## config.mk

```make
export PLATFORM = asap7
export DESIGN_NAME = fb_wr_arbiter_flat
export DESIGN_NICKNAME = d
export VERILOG_FILES = /design/src/rtl/fb_pkg.sv /design/src/rtl/fb_wr_arbiter_if.sv /design/src/rtl/fb_clear_gen.sv /design/src/rtl/fb_wr_arbiter.sv /design/src/flat_wrapper.sv
export SDC_FILE = /design/constraint.sdc
export NUM_CORES = 1
export LEC_CHECK = 0
export BUFFER_PORTS_ARGS = -buffer_cell BUFx2_ASAP7_75t_R
export CORE_MARGIN = 0.5
export CORE_UTILIZATION = 45
export CORNER = BC
export DETAILED_ROUTE_END_ITERATION = 8
export PLACE_DENSITY = 0.82
export SLEW_MARGIN = 5
export SYNTH_ARGS = -nofsm -noshare
export SYNTH_HDL_FRONTEND = slang
export SYNTH_SLANG_ARGS = --single-unit
```

## constraint.sdc

```tcl
# times in ps, capacitances in fF
create_clock -name clk -period 350 [get_ports clk]
set_input_delay 87.5 -clock clk [delete_from_list [all_inputs] [get_ports clk]]
set_output_delay 87.5 -clock clk [all_outputs]
set_load 5 [all_outputs]
```

## src/rtl/fb_pkg.sv

```systemverilog
// Shared constants and encodings for the frame-buffer write arbiter.
// The clear engine is built only when FB_WR_CLEAR_EN is defined.
package fb_pkg;

  localparam int unsigned FB_W     = 320;
  localparam int unsigned FB_H     = 240;
  localparam int unsigned FB_DEPTH = 76800;
  localparam int unsigned FB_AW    = 17;
  localparam int unsigned FB_DW    = 12;

  typedef enum logic {
    ST_IDLE  = 1'b0,
    ST_CLEAR = 1'b1
  } state_e;

  typedef enum logic [1:0] {
    SRC_NONE = 2'd0,
    SRC_CAM  = 2'd1,
    SRC_CLR  = 2'd2,
    SRC_GFX  = 2'd3
  } src_e;

endpackage

```

## src/rtl/fb_wr_arbiter_if.sv

```systemverilog
// Source-side and BRAM-side signals of the frame-buffer write arbiter.
// clear_* members are only meaningful when FB_WR_CLEAR_EN is defined.
interface fb_wr_if import fb_pkg::*; #(
  parameter int unsigned AW = FB_AW,
  parameter int unsigned DW = FB_DW
);

  logic          cam_valid;
  logic [AW-1:0] cam_addr;
  logic [DW-1:0] cam_data;
  logic          gfx_valid;
  logic          gfx_ready;
  logic [AW-1:0] gfx_addr;
  logic [DW-1:0] gfx_data;
  logic          clear_start;
  logic [DW-1:0] clear_color;
  logic          clear_busy;
  logic          clear_done;
  logic          wea;
  logic [AW-1:0] addra;
  logic [DW-1:0] dina;
  logic [15:0]   oob_cnt;

  modport master (
    output cam_valid, cam_addr, cam_data,
    output gfx_valid, gfx_addr, gfx_data,
    output clear_start, clear_color,
    input  gfx_ready, clear_busy, clear_done,
    input  wea, addra, dina, oob_cnt
  );

  modport slave (
    input  cam_valid, cam_addr, cam_data,
    input  gfx_valid, gfx_addr, gfx_data,
    input  clear_start, clear_color,
    output gfx_ready, clear_busy, clear_done,
    output wea, addra, dina, oob_cnt
  );

endinterface

```

## src/rtl/fb_clear_gen.sv

```systemverilog
// Full-buffer fill engine: clear address counter, colour latch, stall and last-write flag.
// Instantiated by fb_wr_arbiter only when FB_WR_CLEAR_EN is defined.
module fb_clear_gen import fb_pkg::*; #(
  parameter int unsigned DEPTH = FB_DEPTH,
  parameter int unsigned AW    = FB_AW,
  parameter int unsigned DW    = FB_DW
) (
  input  logic          clk,
  input  logic          rst,
  input  logic          start,
  input  logic [DW-1:0] color,
  input  logic          stall,
  output logic          busy,
  output logic          req_c,
  output logic          last_c,
  output logic [AW-1:0] addr,
  output logic [DW-1:0] fill
);

  state_e        state, state_n;
  logic [AW-1:0] addr_n;
  logic [DW-1:0] fill_n;

  // State, address and colour registers
  always_ff @(posedge clk) begin
    if (rst) begin
      state <= ST_IDLE;
      addr  <= '0;
      fill  <= '0;
    end else begin
      state <= state_n;
      addr  <= addr_n;
      fill  <= fill_n;
    end
  end

  // Next state: the counter is compared against the last pixel, never wrapped by width
  always_comb begin
    state_n = state;
    addr_n  = addr;
    fill_n  = fill;
    req_c   = 1'b0;
    last_c  = 1'b0;
    case (state)
      ST_IDLE: begin
        if (start) begin
          state_n = ST_CLEAR;
          addr_n  = '0;
          fill_n  = color;
        end
      end
      ST_CLEAR: begin
        if (!stall) begin
          req_c = 1'b1;
          if (addr == AW'(DEPTH - 1)) begin
            last_c  = 1'b1;
            state_n = ST_IDLE;
            addr_n  = '0;
          end else begin
            addr_n = addr + AW'(1);
          end
        end
      end
      default: state_n = ST_IDLE;
    endcase
  end

  assign busy = (state == ST_CLEAR);

endmodule

```

## src/rtl/fb_wr_arbiter.sv

```systemverilog
// Owner of the frame-buffer BRAM write port: camera > clear engine > graphics.
// Define FB_WR_CLEAR_EN to build the clear engine; otherwise priority is camera > graphics.
module fb_wr_arbiter #(
  parameter int unsigned FB_DEPTH = fb_pkg::FB_DEPTH,
  parameter int unsigned AW       = fb_pkg::FB_AW,
  parameter int unsigned DW       = fb_pkg::FB_DW
) (
  input logic   clk,
  input logic   rst,
  fb_wr_if.slave bus
);
  import fb_pkg::*;

  logic          clr_busy;
  logic          clr_req_c;
  logic          clr_last_c;
  logic [AW-1:0] clr_addr;
  logic [DW-1:0] clr_fill;

  logic          gfx_ready_c;
  src_e          src_c;
  logic [AW-1:0] sel_addr_c;
  logic [DW-1:0] sel_data_c;
  logic          oob_c;

  logic          wea_q;
  logic [AW-1:0] addra_q;
  logic [DW-1:0] dina_q;
  logic          done_q;
  logic [15:0]   oob_q;

`ifdef FB_WR_CLEAR_EN
  fb_clear_gen #(
    .DEPTH (FB_DEPTH),
    .AW    (AW),
    .DW    (DW)
  ) u_clear (
    .clk    (clk),
    .rst    (rst),
    .start  (bus.clear_start),
    .color  (bus.clear_color),
    .stall  (bus.cam_valid),
    .busy   (clr_busy),
    .req_c  (clr_req_c),
    .last_c (clr_last_c),
    .addr   (clr_addr),
    .fill   (clr_fill)
  );
`else
  logic unused_c;
  assign unused_c   = ^{bus.clear_start, bus.clear_color};
  assign clr_busy   = 1'b0;
  assign clr_req_c  = 1'b0;
  assign clr_last_c = 1'b0;
  assign clr_addr   = '0;
  assign clr_fill   = '0;
`endif

  // Graphics is only accepted when neither the camera nor the clear engine owns the port
  assign gfx_ready_c = !rst && !clr_busy && !bus.cam_valid;

  // Fixed-priority source select
  always_comb begin
    src_c      = SRC_NONE;
    sel_addr_c = '0;
    sel_data_c = '0;
    if (bus.cam_valid) begin
      src_c      = SRC_CAM;
      sel_addr_c = bus.cam_addr;
      sel_data_c = bus.cam_data;
    end else if (clr_req_c) begin
      src_c      = SRC_CLR;
      sel_addr_c = clr_addr;
      sel_data_c = clr_fill;
    end else if (bus.gfx_valid && gfx_ready_c) begin
      src_c      = SRC_GFX;
      sel_addr_c = bus.gfx_addr;
      sel_data_c = bus.gfx_data;
    end
  end

  assign oob_c = (src_c != SRC_NONE) && (sel_addr_c >= AW'(FB_DEPTH));

  // Registered write port; address/data hold when nothing legal is written
  always_ff @(posedge clk) begin
    if (rst) begin
      wea_q   <= 1'b0;
      addra_q <= '0;
      dina_q  <= '0;
      done_q  <= 1'b0;
      oob_q   <= '0;
    end else begin
      wea_q  <= (src_c != SRC_NONE) && !oob_c;
      done_q <= (src_c == SRC_CLR) && clr_last_c;
      if ((src_c != SRC_NONE) && !oob_c) begin
        addra_q <= sel_addr_c;
        dina_q  <= sel_data_c;
      end
      if (oob_c && (oob_q != 16'hFFFF)) begin
        oob_q <= oob_q + 16'd1;
      end
    end
  end

  assign bus.gfx_ready  = gfx_ready_c;
  assign bus.clear_busy = clr_busy;
  assign bus.clear_done = done_q;
  assign bus.wea        = wea_q;
  assign bus.addra      = addra_q;
  assign bus.dina       = dina_q;
  assign bus.oob_cnt    = oob_q;

endmodule

```

## src/flat_wrapper.sv

```systemverilog
// flat-port wrapper written by rule: the top's interface ports become plain ports
module fb_wr_arbiter_flat import fb_pkg::*;
#(
  parameter int unsigned FB_DEPTH = fb_pkg::FB_DEPTH,
  parameter int unsigned AW       = fb_pkg::FB_AW,
  parameter int unsigned DW       = fb_pkg::FB_DW
)
  (clk, rst, bus_cam_valid, bus_cam_addr, bus_cam_data, bus_gfx_valid, bus_gfx_addr, bus_gfx_data, bus_clear_start, bus_clear_color, bus_gfx_ready, bus_clear_busy, bus_clear_done, bus_wea, bus_addra, bus_dina, bus_oob_cnt);
  fb_wr_if #(.AW(AW), .DW(DW)) bus_i ();
  input logic clk;
  input logic rst;
  input wire logic [$bits(bus_i.cam_valid)-1:0] bus_cam_valid;
  input wire logic [$bits(bus_i.cam_addr)-1:0] bus_cam_addr;
  input wire logic [$bits(bus_i.cam_data)-1:0] bus_cam_data;
  input wire logic [$bits(bus_i.gfx_valid)-1:0] bus_gfx_valid;
  input wire logic [$bits(bus_i.gfx_addr)-1:0] bus_gfx_addr;
  input wire logic [$bits(bus_i.gfx_data)-1:0] bus_gfx_data;
  input wire logic [$bits(bus_i.clear_start)-1:0] bus_clear_start;
  input wire logic [$bits(bus_i.clear_color)-1:0] bus_clear_color;
  output wire logic [$bits(bus_i.gfx_ready)-1:0] bus_gfx_ready;
  output wire logic [$bits(bus_i.clear_busy)-1:0] bus_clear_busy;
  output wire logic [$bits(bus_i.clear_done)-1:0] bus_clear_done;
  output wire logic [$bits(bus_i.wea)-1:0] bus_wea;
  output wire logic [$bits(bus_i.addra)-1:0] bus_addra;
  output wire logic [$bits(bus_i.dina)-1:0] bus_dina;
  output wire logic [$bits(bus_i.oob_cnt)-1:0] bus_oob_cnt;
  assign bus_i.cam_valid = bus_cam_valid;
  assign bus_i.cam_addr = bus_cam_addr;
  assign bus_i.cam_data = bus_cam_data;
  assign bus_i.gfx_valid = bus_gfx_valid;
  assign bus_i.gfx_addr = bus_gfx_addr;
  assign bus_i.gfx_data = bus_gfx_data;
  assign bus_i.clear_start = bus_clear_start;
  assign bus_i.clear_color = bus_clear_color;
  assign bus_gfx_ready = bus_i.gfx_ready;
  assign bus_clear_busy = bus_i.clear_busy;
  assign bus_clear_done = bus_i.clear_done;
  assign bus_wea = bus_i.wea;
  assign bus_addra = bus_i.addra;
  assign bus_dina = bus_i.dina;
  assign bus_oob_cnt = bus_i.oob_cnt;
  fb_wr_arbiter #(.FB_DEPTH(FB_DEPTH), .AW(AW), .DW(DW)) u_core (.clk(clk), .rst(rst), .bus(bus_i));
endmodule
```

After elaboration in Yosys (flattened, before gate mapping)

Index checks and enable logic that the tools add are counted.

Output and inout bits: 49
Logic and storage cells: 22
Flip-flop bits (word level): 46

Equality and inequality tests: 1
$lt $le $gt $ge: 1
$add $sub $neg: 1
Reductions and logical operators: 9
Muxes and demuxes: 6

Operator list:

| operator                                       | count |
|---|---|
| 2-to-1 mux 17 bit                              | 2 |
| 2-to-1 mux 12 bit                              | 2 |
| >= comparator 17 bit (second input constant)   | 1 |
| adder 16 x 1 -> 16 bit (second input constant) | 1 |
| inequality test 16 bit (second input constant) | 1 |
| logical AND 1 bit                              | 5 |
| 2-to-1 mux 2 bit                               | 2 |
| logical NOT 1 bit                              | 3 |
| nonzero test 2 bit                             | 1 |

Logic depth before layout (Yosys ltp)

Gate-level depths: netlist of run 1.

Depth in word-level cells: 9
Depth in mapped cells: 8
Mapped depth without buffers: 6

Worst setup path after synthesis of run 1

Ideal clock, no wire load.

Path kind: input port to flip-flop
From: input port bus_cam_valid
To: register u_core.addra_q[6] (netlist: u_core.bus.addra[6])
Stages: 8
Data required time: 334.7 ps
Setup time: 15.3 ps
Path slack: 94.9 ps
Data arrival time: 239.8 ps
Path through: BUFx2 > AO32x1 > AO21x1 > AO211x2 > BUFx3 > BUFx4f > NAND2x1 > AND3x1

Cells in the longest elaborated chain, start to end: 9
Elaborated cells between the ends (all ways): 12

Ends and longest elaborated chain:

| what                                                       | line                                     | text |
|---|---|---|
| start: declaration                                         | flat_wrapper.sv:12                       | `input wire logic [$bits(bus_i.cam_valid)-1:0] bus_cam_valid;` |
| logical NOT 1 bit                                          | fb_wr_arbiter.sv:60                      | `assign gfx_ready_c = !rst && !clr_busy && !bus.cam_valid;` |
| logical AND 1 bit                                          | fb_wr_arbiter.sv:60                      |  |
| logical AND 1 bit                                          | fb_wr_arbiter.sv:75                      | `end else if (bus.gfx_valid && gfx_ready_c) begin` |
| 2-to-1 mux 17 bit or 2-to-1 mux 2 bit (tied branches)      | fb_wr_arbiter.sv:75                      |  |
| 2-to-1 mux 17 bit or 2-to-1 mux 2 bit (tied branches)      | fb_wr_arbiter.sv:67                      | `if (bus.cam_valid) begin` |
| >= comparator 17 bit or nonzero test 2 bit (tied branches) | fb_wr_arbiter.sv:82, fb_wr_arbiter.sv:95 |  |
| logical AND 1 bit                                          | fb_wr_arbiter.sv:82                      | `assign oob_c = (src_c != SRC_NONE) && (sel_addr_c >= AW'(FB_DEPTH));` |
| logical NOT 1 bit                                          | fb_wr_arbiter.sv:95                      | `if ((src_c != SRC_NONE) && !oob_c) begin` |
| logical AND 1 bit                                          | fb_wr_arbiter.sv:95                      |  |
| end signal: assignment                                     | fb_wr_arbiter.sv:96                      | `addra_q <= sel_addr_c;` |
| end: declaration                                           | fb_wr_arbiter.sv:27                      | `logic [AW-1:0] addra_q;` |

Several ways; a longest one is shown, not always the timed one.
A chain may end at the register's enable or synchronous reset.

Worst setup path in the final report of run 1

From: input port bus_cam_valid
To: register u_core.addra_q[9] (netlist: u_core.bus.addra[9])

Same word-level chain as after synthesis.

==> run_results.csv, run 1 <==
group,metric,value,unit
placed_design,detailedPlacementHpwl,541,microns
sta,grt_setup_unrepaired,"no",
finish,commonest_cells_after_routing_fill_and_taps_aside,"115 x BUFx2, 48 x INVx1, 46 x DFFHQNx1",
logic_synthesis,synth_area_leaders,"DFFHQNx1 40%, AO221x1 9.5%, NAND2x1 8.3%, AND3x1 7.3%, INVx1 6.2%",
logic_synthesis,synth_xor_area_share,0,%
power_and_ir_drop,power_density,10100,nW/um^2
power_and_ir_drop,ir_worst_vdd,2.54,mV
logic_synthesis,yosys.area_share.adder,0,%
logic_synthesis,syn-instance-count,271,
clocking,cts_h_tree_depth,2,
drt,drtIter0Drc,102,
floorplanning,core_region_area,71.9,sq um
power_and_ir_drop,power_frac_clock,21.2,%
logic_synthesis,synth.largest_area_cell,"DFFHQNx1",
global_route,grt_max_degree,34,
power_and_ir_drop,power.sequential.fraction,51.3,%
logic_synthesis,yosys_register_bits,46,
placed_design,gp_congestion,0.514,
sta,max_transition_viols_final,0,
sta,fin_skew,4.56,ps
worst_setup_path,start_kind,"input pin",
drt,drtPass1Iterations,5,
finish,area_growth,28.2,%
power_and_ir_drop,switching_share,32.1,%
run,count_of_max_cap_constraint_violations,0,
clocking,clk_transition_reported_paths,31,ps
finish,insertedDiodeCount,0,
finish,final.fill_count,403,
clocking,cts_sinks,46,
logic_synthesis,synth_compound_area_share,25.4,%
worst_setup_path,rr_worst_depth,6,
finish,post_route_cells_drive_above_1_share,39.5,%
drt,detail-route-antenna-nets,0,
clocking,worst_skew_pair.late_latency,42,ps
sta,highest_attainable_clock_frequency,3800,MHz
clocking,numCtsBuffers,5,
clocking,library_cell_used_as_clock_root_buffer,"BUFx2",
finish,layout.cells.most_common,"BUFx2",
logic_synthesis,combinational_family_with_the_most_area_after_synthesis,"compound AO/OA/AOI/OAI gates",
worst_hold_path,timing.hold.worst.class,"flop to flop",
global_route,grt_pass1_vias,2793,
finish,design.final.nets,449,
logic_synthesis,post_synth_and_or_nand_nor_area_fraction,23.8,%
worst_setup_path,setup.worst_path.class,"input pin to flop",
worst_setup_path,end_kind,"flop",
logic_synthesis,ys_seq_area_share,39.9,%
drt,drc,0,
worst_hold_path,worstHoldPathCells,1,
drt,detail_route.wl_per_cell,1.65,microns
floorplanning,dieHeight,9.65,microns
sta,post-route-min-period,263,ps
worst_setup_path,path_max_fanout,24,
logic_synthesis,netlist.area_leader.share,39.9,%
drt,finalWirelength,723,microns
drt,routed-via-count,2898,
finish,final_core_utilization,60.1,%
clocking,post_cts_resized,0,
sta,relSlewSlack,51.1,%
logic_synthesis,synth_area_per_cell,0.124,sq um
floorplanning,floorplan.die.width,9.65,microns
clocking,cts-hold-fix-buffers,0,
logic_synthesis,yosys_warnings,1,
floorplanning,initial_utilization,46.8,%
sta,finalSetupViolations,0,
logic_synthesis,yosysUniqueCellTypes,28,
floorplanning,die-area,93.1,sq um
logic_synthesis,synth.cell_area,33.7,sq um
worst_setup_path,cp.required,380,ps
run_status,run_status,"completed",
placed_design,port-buffer-count,108,
sta,finalHoldViolCount,0,
clocking,clock_path_buffers,2,
global_route,globalRoute.totalOverflow,0,
global_route,grt_first_pass_wirelength,1150,microns
power_and_ir_drop,cellLeakagePower,24.5,nW
worst_setup_path,worst_ep_arrival_time,293,ps
floorplanning,std_cell_rows,31,
global_route,globalRouteTotalUtil,9.68,%
sta,final_min_period_over_clock_period,75.2,%
clocking,post_cts.repair.setup_buffers,0,
sta,setup_tns,0,ps
drt,post_drt_via_cell_ratio,6.63,
floorplanning,design.portCount,124,
clocking,tritoncts,"done",
power_and_ir_drop,p_comb_share,27.6,%
sta,worst_slew_pin_slew,156,ps
power_and_ir_drop,cell_internal_pwr,0.296,mW
power_and_ir_drop,p_sw,0.140,mW
==> cell families (layout without fill, tap and decap cells) <==
group / after synthesis / in the layout
AND/OR/NAND/NOR: 88 / 88
AO/OA/AOI/OAI: 68 / 68
buffers and inverters: 68 / 171
flip-flops: 46 / 46
other: 1 / 2
==> cell usage after synthesis <==
library cell / instances
AO221x1: 22
AND5x1: 1
OAI21x1: 9
NOR3x1: 1
NAND2x1: 32
NOR2x1: 3
OA211x2: 15
OR4x1: 5
DFFHQNx1: 46
INVx1: 48
TIELOx1: 1
NOR2x2: 1
OR3x1: 8
OR2x2: 1
AND2x2: 4
BUFx3: 2
OR5x1: 2
AND4x1: 1
AO32x1: 7
OA21x2: 2
AO211x2: 1
AOI21x1: 2
BUFx2: 17
AO21x1: 8
AOI211x1: 2
OR3x2: 1
AND3x1: 28
BUFx4f: 1
==> power by group through the flow <==
stage | Clock [mW] | Sequential [mW] | Combinational (mW)
2_1_floorplan | 0 | 0.230 | 0.0858
3_3_place_gp | 0 | 0.231 | 0.119
3_5_place_dp | 0 | 0.231 | 0.120
4_1_cts | 0.0929 | 0.223 | 0.121
5_1_grt | 0.0982 | 0.224 | 0.125
6_report | 0.0922 | 0.223 | 0.120
==> per-stage QoR <==
step / cell area [sq um] / total power [mW] / std cells / hold WS (ps) / worst slack (ps)
6_report: 43.2 / 0.436 / 437 / 44.6 / 86.9
5_1_grt: 43.2 / 0.448 / 437 / 46.6 / 82.8
4_1_cts: 43.2 / 0.437 / 437 / 44.8 / 89.0
3_5_place_dp: 42.6 / 0.351 / 429 / 43.6 / 41.7
3_3_place_gp: 42.6 / 0.350 / 429 / 42.7 / 44.1
2_1_floorplan: 33.7 / 0.316 / 272 / 40.6 / 94.9
==> critical path, stage by stage <==
cell and delay, ps:
BUFx2 18, BUFx3 29, AO32x1 33, AO21x1 23, AO211x2 37, BUFx6f 27, NAND2x1 11, AND3x1 19
==> state kept, by name, indices dropped and copies added (netlist names) <==
signal              flops
u_core.bus.addra       17
u_core.bus.dina        12
u_core.bus.oob_cnt     16
u_core.bus.wea          1
==> routing by layer <==
layer | track usage (%) | up-vias | part of all wire [%] | wire length [microns]
M7 | 0 | - | 0 | 0
M6 | 0 | 0 | 0 | 0
M5 | 2.88 | 0 | 4.3 | 31
M4 | 3.09 | 55 | 15 | 105
M3 | 19.1 | 218 | 46 | 331
M2 | 22.0 | 1475 | 35 | 254
M1 | - | 1150 | - | -
==> worst paths after layout <==
path,slack (ps),start,end
max,87,bus_cam_valid,u_core.bus.addra[9]$_SDFFE_PP0P_
min,45,u_core.bus.oob_cnt[12]$_SDFFE_PP0P_,u_core.bus.oob_cnt[12]$_SDFFE_PP0P_
max reg2reg,120,u_core.bus.oob_cnt[2]$_SDFFE_PP0P_,u_core.bus.oob_cnt[10]$_SDFFE_PP0P_
min reg2reg,45,u_core.bus.oob_cnt[12]$_SDFFE_PP0P_,u_core.bus.oob_cnt[12]$_SDFFE_PP0P_
==> area by class of cell <==
class	count	area, sq um	share of cell area [%]
multi-input cells	156	16.6	38.4
flip-flops and latches	46	13.4	31.1
repair buffers	115	8.60	19.9
inverters	48	2.10	4.86
well taps	62	1.81	4.19
clock buffers	7	0.510	1.18
tie cells	2	0.0875	0.203
clock inverters	1	0.0729	0.169
Note: power is estimated with default switching activity, not from simulation.
==> run 2: changes to the inputs <==
Settings changed: CORE_UTILIZATION 45 to 43.
Clock period 350 ps to 218 ps, I/O delays scaled along.
==> run_results.csv, run 2 (synthesis results as in run 1) <==
group,metric,value,unit
run_status,run_status,"completed",
placed_design,detailedPlacementHpwl,561,microns
sta,highest_attainable_clock_frequency,4750,MHz
run,count_of_max_cap_constraint_violations,0,
sta,post-route-min-period,210,ps
worst_setup_path,critical_path.max_stage_delay,43,ps
floorplanning,initial_utilization,44.2,%
finish,insertedDiodeCount,0,
worst_setup_path,rr_worst_depth,6,
global_route,globalRoute.totalOverflow,0,
floorplanning,dieHeight,9.85,microns
clocking,tritoncts,"done",
global_route,grt_max_degree,23,
power_and_ir_drop,power_density,17500,nW/um^2
sta,grt_setup_unrepaired,"no",
sta,relSlewSlack,82.0,%
global_route,grt_first_pass_wirelength,1160,microns
worst_setup_path,crit-reg2reg-launch,"u_core.bus.oob_cnt[4]$_SDFFE_PP0P_",
worst_hold_path,timing.hold.worst.class,"input pin to flop",
sta,max_transition_viols_final,0,
worst_setup_path,cp.required,262,ps
floorplanning,die-area,96.9,sq um
global_route,grt_pass1_vias,2824,
drt,detail-route-antenna-nets,0,
finish,final.fill_count,440,
finish,commonest_cells_after_routing_fill_and_taps_aside,"113 x BUFx2, 48 x INVx1, 46 x DFFHQNx1",
floorplanning,floorplan.die.width,9.85,microns
worst_setup_path,setup.worst_path.class,"flop to flop",
clocking,clock_path_buffers,2,
finish,area_growth,36.0,%
drt,drtPass1Iterations,4,
clocking,cts-hold-fix-buffers,0,
finish,design.final.nets,468,
sta,final_min_period_over_clock_period,96.5,%
floorplanning,std_cell_rows,32,
drt,detail_route.wl_per_cell,1.57,microns
placed_design,port-buffer-count,108,
finish,post_route_cells_drive_above_1_share,42.9,%
finish,largest_register_ffs,17,
worst_setup_path,worst_ep_arrival_time,254,ps
sta,finalHoldViolCount,0,
worst_setup_path,crit-reg2reg-capture,"u_core.bus.oob_cnt[10]$_SDFFE_PP0P_",
placed_design,gp_congestion,0.516,
floorplanning,design.portCount,124,
worst_setup_path,start_kind,"flop",
clocking,library_cell_used_as_clock_root_buffer,"BUFx2",
clocking,numCtsBuffers,5,
finish,final_core_utilization,60.2,%
worst_hold_path,worst_hold_startpoint,"rst",
global_route,globalRouteTotalUtil,8.97,%
worst_setup_path,path_max_fanout,5,
sta,fin_skew,3.52,ps
floorplanning,core_region_area,76.0,sq um
drt,post_drt_via_cell_ratio,6.32,
clocking,cts_sinks,46,
drt,finalWirelength,721,microns
worst_setup_path,family_with_the_most_delay_on_the_worst_path,"simple AND/OR/NAND/NOR gates",
clocking,clk_transition_reported_paths,31,ps
worst_setup_path,cp_slowest_cell,"DFFHQNx1",
worst_setup_path,r2r_setup_slk,8,ps
clocking,worst_skew_pair.late_latency,41,ps
power_and_ir_drop,cellLeakagePower,27.6,nW
drt,drtIter0Drc,106,
power_and_ir_drop,ir_worst_vdd,4.33,mV
worst_setup_path,sum_of_buffers_and_inverters_on_the_critical_path,0,
sta,worst_slew_pin_slew,57.6,ps
worst_hold_path,worstHoldPathCells,3,
worst_hold_path,holdPathEnd,"u_core.bus.oob_cnt[14]$_SDFFE_PP0P_",
finish,layout.cells.most_common,"BUFx2",
drt,routed-via-count,2896,
worst_setup_path,end_kind,"flop",
sta,setup_tns,0,ps
sta,finalSetupViolations,0,
drt,drc,0,
worst_setup_path,cp_cell_sequence,"OR5x1 > OR3x2 > OR4x1 > AND5x1 > AO21x1 > OA211x2",
clocking,cts_h_tree_depth,2,
## run 2: cell types whose count changed in the layout (fill, tap and decap cells not counted), sizes merged
cell / change
INV: -1
BUF: +20
## run 2: where the power goes
part | switching [mW] | internal (mW) | total, mW
Combinational | 0.110 | 0.0943 | 0.204
Clock | 0.105 | 0.134 | 0.240
Sequential | 0.0142 | 0.344 | 0.358
## run 2: metrics by stage
step / hold WS (ps) / setup slack (ps) / std cells / power (mW) / cell area (sq um)
2_1_floorplan: 40.6 / -0.385 / 272 / 0.509 / 33.8
3_3_place_gp: 44.3 / -18.6 / 450 / 0.572 / 44.6
3_5_place_dp: 43.4 / -19.6 / 450 / 0.574 / 44.6
4_1_cts: 33.1 / 2.24 / 458 / 0.804 / 45.8
5_1_grt: 32.6 / 3.15 / 458 / 0.822 / 45.8
6_report: 33.9 / 7.66 / 458 / 0.802 / 45.8
## run 2: area by class of cell
cell class                      count  area, sq um  share of cell area [%]
Sequential cell                    46         13.4                    29.3
Inverter                           48         2.10                    4.59
Clock buffer                        8         1.15                    2.52
Tap cell                           64         1.87                    4.08
Tie cell                            2       0.0875                   0.191
Multi-Input combinational cell    156         16.6                    36.3
Timing Repair Buffer              134         10.6                    23.1
## run 2: worst max path at each step
stage / startpoint / endpoint / cells past startpoint
after floorplan: u_core.bus.oob_cnt[3]$_SDFFE_PP0P_ / u_core.bus.oob_cnt[10]$_SDFFE_PP0P_ / 6
after global placement: bus_cam_valid / u_core.bus.dina[9]$_SDFFE_PP0P_ / 8
after detailed placement: bus_cam_valid / u_core.bus.dina[11]$_SDFFE_PP0P_ / 8
after CTS: u_core.bus.oob_cnt[4]$_SDFFE_PP0P_ / u_core.bus.oob_cnt[13]$_SDFFE_PP0P_ / 7
final: u_core.bus.oob_cnt[4]$_SDFFE_PP0P_ / u_core.bus.oob_cnt[10]$_SDFFE_PP0P_ / 6
after global routing: u_core.bus.oob_cnt[4]$_SDFFE_PP0P_ / u_core.bus.oob_cnt[13]$_SDFFE_PP0P_ / 7
## run 2: worst register-to-register path, delay by kind of cell (launching register included)
| family | cells | stage delay [ps] |
|---|---|---|
| AOI/OAI and AO/OA | 2 | 40 |
| DFF | 1 | 43 |
| and+or+nand+nor | 4 | 130 |
## run 2: routing by layer
metal,vias up,track usage [%],wire length (microns)
M7,-,0,0
M6,0,0,0
M5,0,2.77,34
M4,60,3.00,69
M3,190,18.5,347
M2,1458,19.2,269
M1,1188,-,-
## run 2: repair_timing
| action | 4_1_cts | 5_1_grt |
|---|---|---|
| gates resized for setup | 0 | 1 |
| setup buffers | 0 | 0 |
| setup endpoints to repair | 0 | 1 |
| hold endpoints to repair | 0 | 0 |
==> run 3: changes to the inputs <==
Settings changed: CELL_PAD_IN_SITES_DETAIL_PLACEMENT from default to 1, CELL_PAD_IN_SITES_GLOBAL_PLACEMENT from default to 2, CORE_UTILIZATION 43 to 28, PLACE_DENSITY 0.82 to 0.86.
Clock period 218 ps to 220 ps, I/O delays scaled along.
==> run_results.csv, run 3 (synthesis results as in run 1) <==
group,metric,value,unit
finish,postLayoutCellArea,46.5,sq um
worst_hold_path,worst_hold_startpoint,"rst",
placed_design,port-buffer-count,108,
placed_design,gp_congestion,0.516,
power_and_ir_drop,power.sequential.fraction,41.8,%
drt,drtPass1Iterations,4,
finish,seqCellArea,13.4,sq um
worst_setup_path,crit-reg2reg-launch,"u_core.bus.oob_cnt[4]$_SDFFE_PP0P_",
clocking,tritoncts,"done",
finish,commonest_cells_after_routing_fill_and_taps_aside,"108 x BUFx2, 48 x INVx1, 46 x DFFHQNx1",
global_route,globalRoute.totalOverflow,0,
drt,routed-via-count,2941,
drt,detail_route.wl_per_cell,1.77,microns
drt,post_drt_via_cell_ratio,6.19,
finish,area_growth,38.3,%
finish,multi_input_comb_area,16.6,sq um
sta,final_min_period_over_clock_period,96.1,%
power_and_ir_drop,power_frac_clock,34.4,%
floorplanning,initial_utilization,28.6,%
sta,finalHoldViolCount,0,
clocking,library_cell_used_as_clock_root_buffer,"BUFx4",
clocking,clk_transition_reported_paths,22,ps
run_status,run_status,"completed",
sta,worst_slew_pin_slew,56.6,ps
sta,highest_attainable_clock_frequency,4730,MHz
floorplanning,dieHeight,12.0,microns
clocking,post_cts_resized,0,
floorplanning,die-area,143,sq um
clocking,clock_path_buffers,2,
drt,route.m4.wl,114,microns
sta,max_transition_viols_final,0,
clocking,cts-hold-fix-buffers,0,
finish,design.final.nets,469,
floorplanning,design.portCount,124,
clocking,cts_sinks,46,
worst_setup_path,end_kind,"flop",
worst_setup_path,worst_ep_arrival_time,247,ps
global_route,grt_pass1_vias,2978,
sta,finalSetupViolations,0,
power_and_ir_drop,cellLeakagePower,28.1,nW
global_route,grt_first_pass_wirelength,1330,microns
drt,detail-route-antenna-nets,0,
placed_design,detailedPlacementHpwl,654,microns
worst_setup_path,start_kind,"flop",
power_and_ir_drop,cell_internal_pwr,0.610,mW
floorplanning,std_cell_rows,40,
sta,grt_setup_unrepaired,"no",
finish,final.fill_count,771,
run,count_of_max_cap_constraint_violations,0,
power_and_ir_drop,p_sw,0.237,mW
clocking,post_cts.repair.setup_buffers,0,
clocking,worst_skew_pair.late_latency,44,ps
worst_hold_path,worstHoldPathCells,3,
drt,detailroute.wirelength.m3,368,microns
sta,post-route-min-period,211,ps
power_and_ir_drop,switching_share,28.0,%
clocking,cts_h_tree_depth,2,
finish,post_route_cells_drive_above_1_share,42.5,%
drt,finalWirelength,839,microns
sta,relSlewSlack,82.3,%
clocking,numCtsBuffers,5,
worst_setup_path,r2r_setup_slk,9,ps
floorplanning,floorplan.die.width,12.0,microns
drt,drc,0,
drt,detail_route.wirelength.m2,325,microns
finish,insertedDiodeCount,0,
worst_setup_path,crit-reg2reg-capture,"u_core.bus.oob_cnt[13]$_SDFFE_PP0P_",
worst_setup_path,path_max_fanout,9,
finish,layout.cells.most_common,"BUFx2",
global_route,grt_max_degree,33,
floorplanning,core_region_area,118,sq um
power_and_ir_drop,ir_worst_vdd,6.05,mV
power_and_ir_drop,p_comb_share,23.8,%
placed_design,post_dp_cell_area,45.1,sq um
power_and_ir_drop,design_power_total,0.847,mW
finish,final_core_utilization,39.5,%
worst_setup_path,rr_worst_depth,7,
worst_setup_path,setup.worst_path.class,"flop to flop",
finish,largest_register_ffs,17,
worst_setup_path,cp.required,256,ps
drt,drtIter0Drc,105,
sta,fin_skew,2.47,ps
power_and_ir_drop,power_density,18200,nW/um^2
worst_hold_path,timing.hold.worst.class,"input pin to flop",
global_route,globalRouteTotalUtil,7.20,%
worst_hold_path,holdPathEnd,"u_core.bus.oob_cnt[14]$_SDFFE_PP0P_",
-- run 3: changes by cell type in the layout (fill, tap and decap cells not counted), sizes merged --
cell,previous run,this run
INV,48,49
-- run 3: layer usage --
layer / global-route usage [%] / vias to the layer above / part of all wire [%]
M7: 0 / - / 0
M6: 0 / 0 / 0
M5: 1.90 / 0 / 3.6
M4: 2.71 / 47 / 14
M3: 14.1 / 198 / 44
M2: 16.4 / 1506 / 39
M1: - / 1190 / -
-- run 3: cell type report --
cell class	count	area share [%]
Clock buffer	7	2.98
Sequential cell	46	28.8
Clock inverter	1	0.157
Inverter	48	4.51
Multi-Input combinational cell	156	35.6
Tap cell	80	5.01
Tie cell	2	0.188
Timing Repair Buffer	135	22.7
-- run 3: power by group through the flow --
stage / Clock [mW] / Sequential [mW] / Combinational, mW
floorplan: 0 / 0.366 / 0.138
global placement: 0 / 0.367 / 0.202
detailed placement: 0 / 0.367 / 0.202
CTS: 0.296 / 0.355 / 0.203
global route: 0.304 / 0.356 / 0.212
finish: 0.291 / 0.354 / 0.202
-- run 3: how the worst max path moves through the flow --
| stage | start | to | depth (start not counted) |
|---|---|---|---|
| floorplan | bus_cam_valid | u_core.bus.addra[6]$_SDFFE_PP0P_ | 8 |
| global placement | bus_cam_valid | u_core.bus.dina[10]$_SDFFE_PP0P_ | 8 |
| detailed placement | bus_cam_valid | u_core.bus.dina[10]$_SDFFE_PP0P_ | 8 |
| CTS | u_core.bus.oob_cnt[4]$_SDFFE_PP0P_ | u_core.bus.oob_cnt[13]$_SDFFE_PP0P_ | 7 |
| global route | u_core.bus.oob_cnt[4]$_SDFFE_PP0P_ | u_core.bus.oob_cnt[13]$_SDFFE_PP0P_ | 7 |
| finish | u_core.bus.oob_cnt[4]$_SDFFE_PP0P_ | u_core.bus.oob_cnt[13]$_SDFFE_PP0P_ | 7 |
-- run 3: metrics by stage --
step	setup TNS, ps	worst slack, ps	cells	hold slack, ps
floorplan	-2.81	-0.282	272	40.6
global placement	-521	-19.5	467	44.6
detailed placement	-549	-20.2	467	44.1
CTS	0	8.43	475	33.4
global route	0	1.04	475	34.1
finish	0	8.56	475	33.4
-- run 3: worst max-delay path, stage by stage (launching register included) --
cell and delay (ps):
DFFHQNx1 41, OR5x1 38, BUFx3 18, NOR3x1 12
AND3x1 37, OR3x1 25, OR3x1 15, AND3x1 17
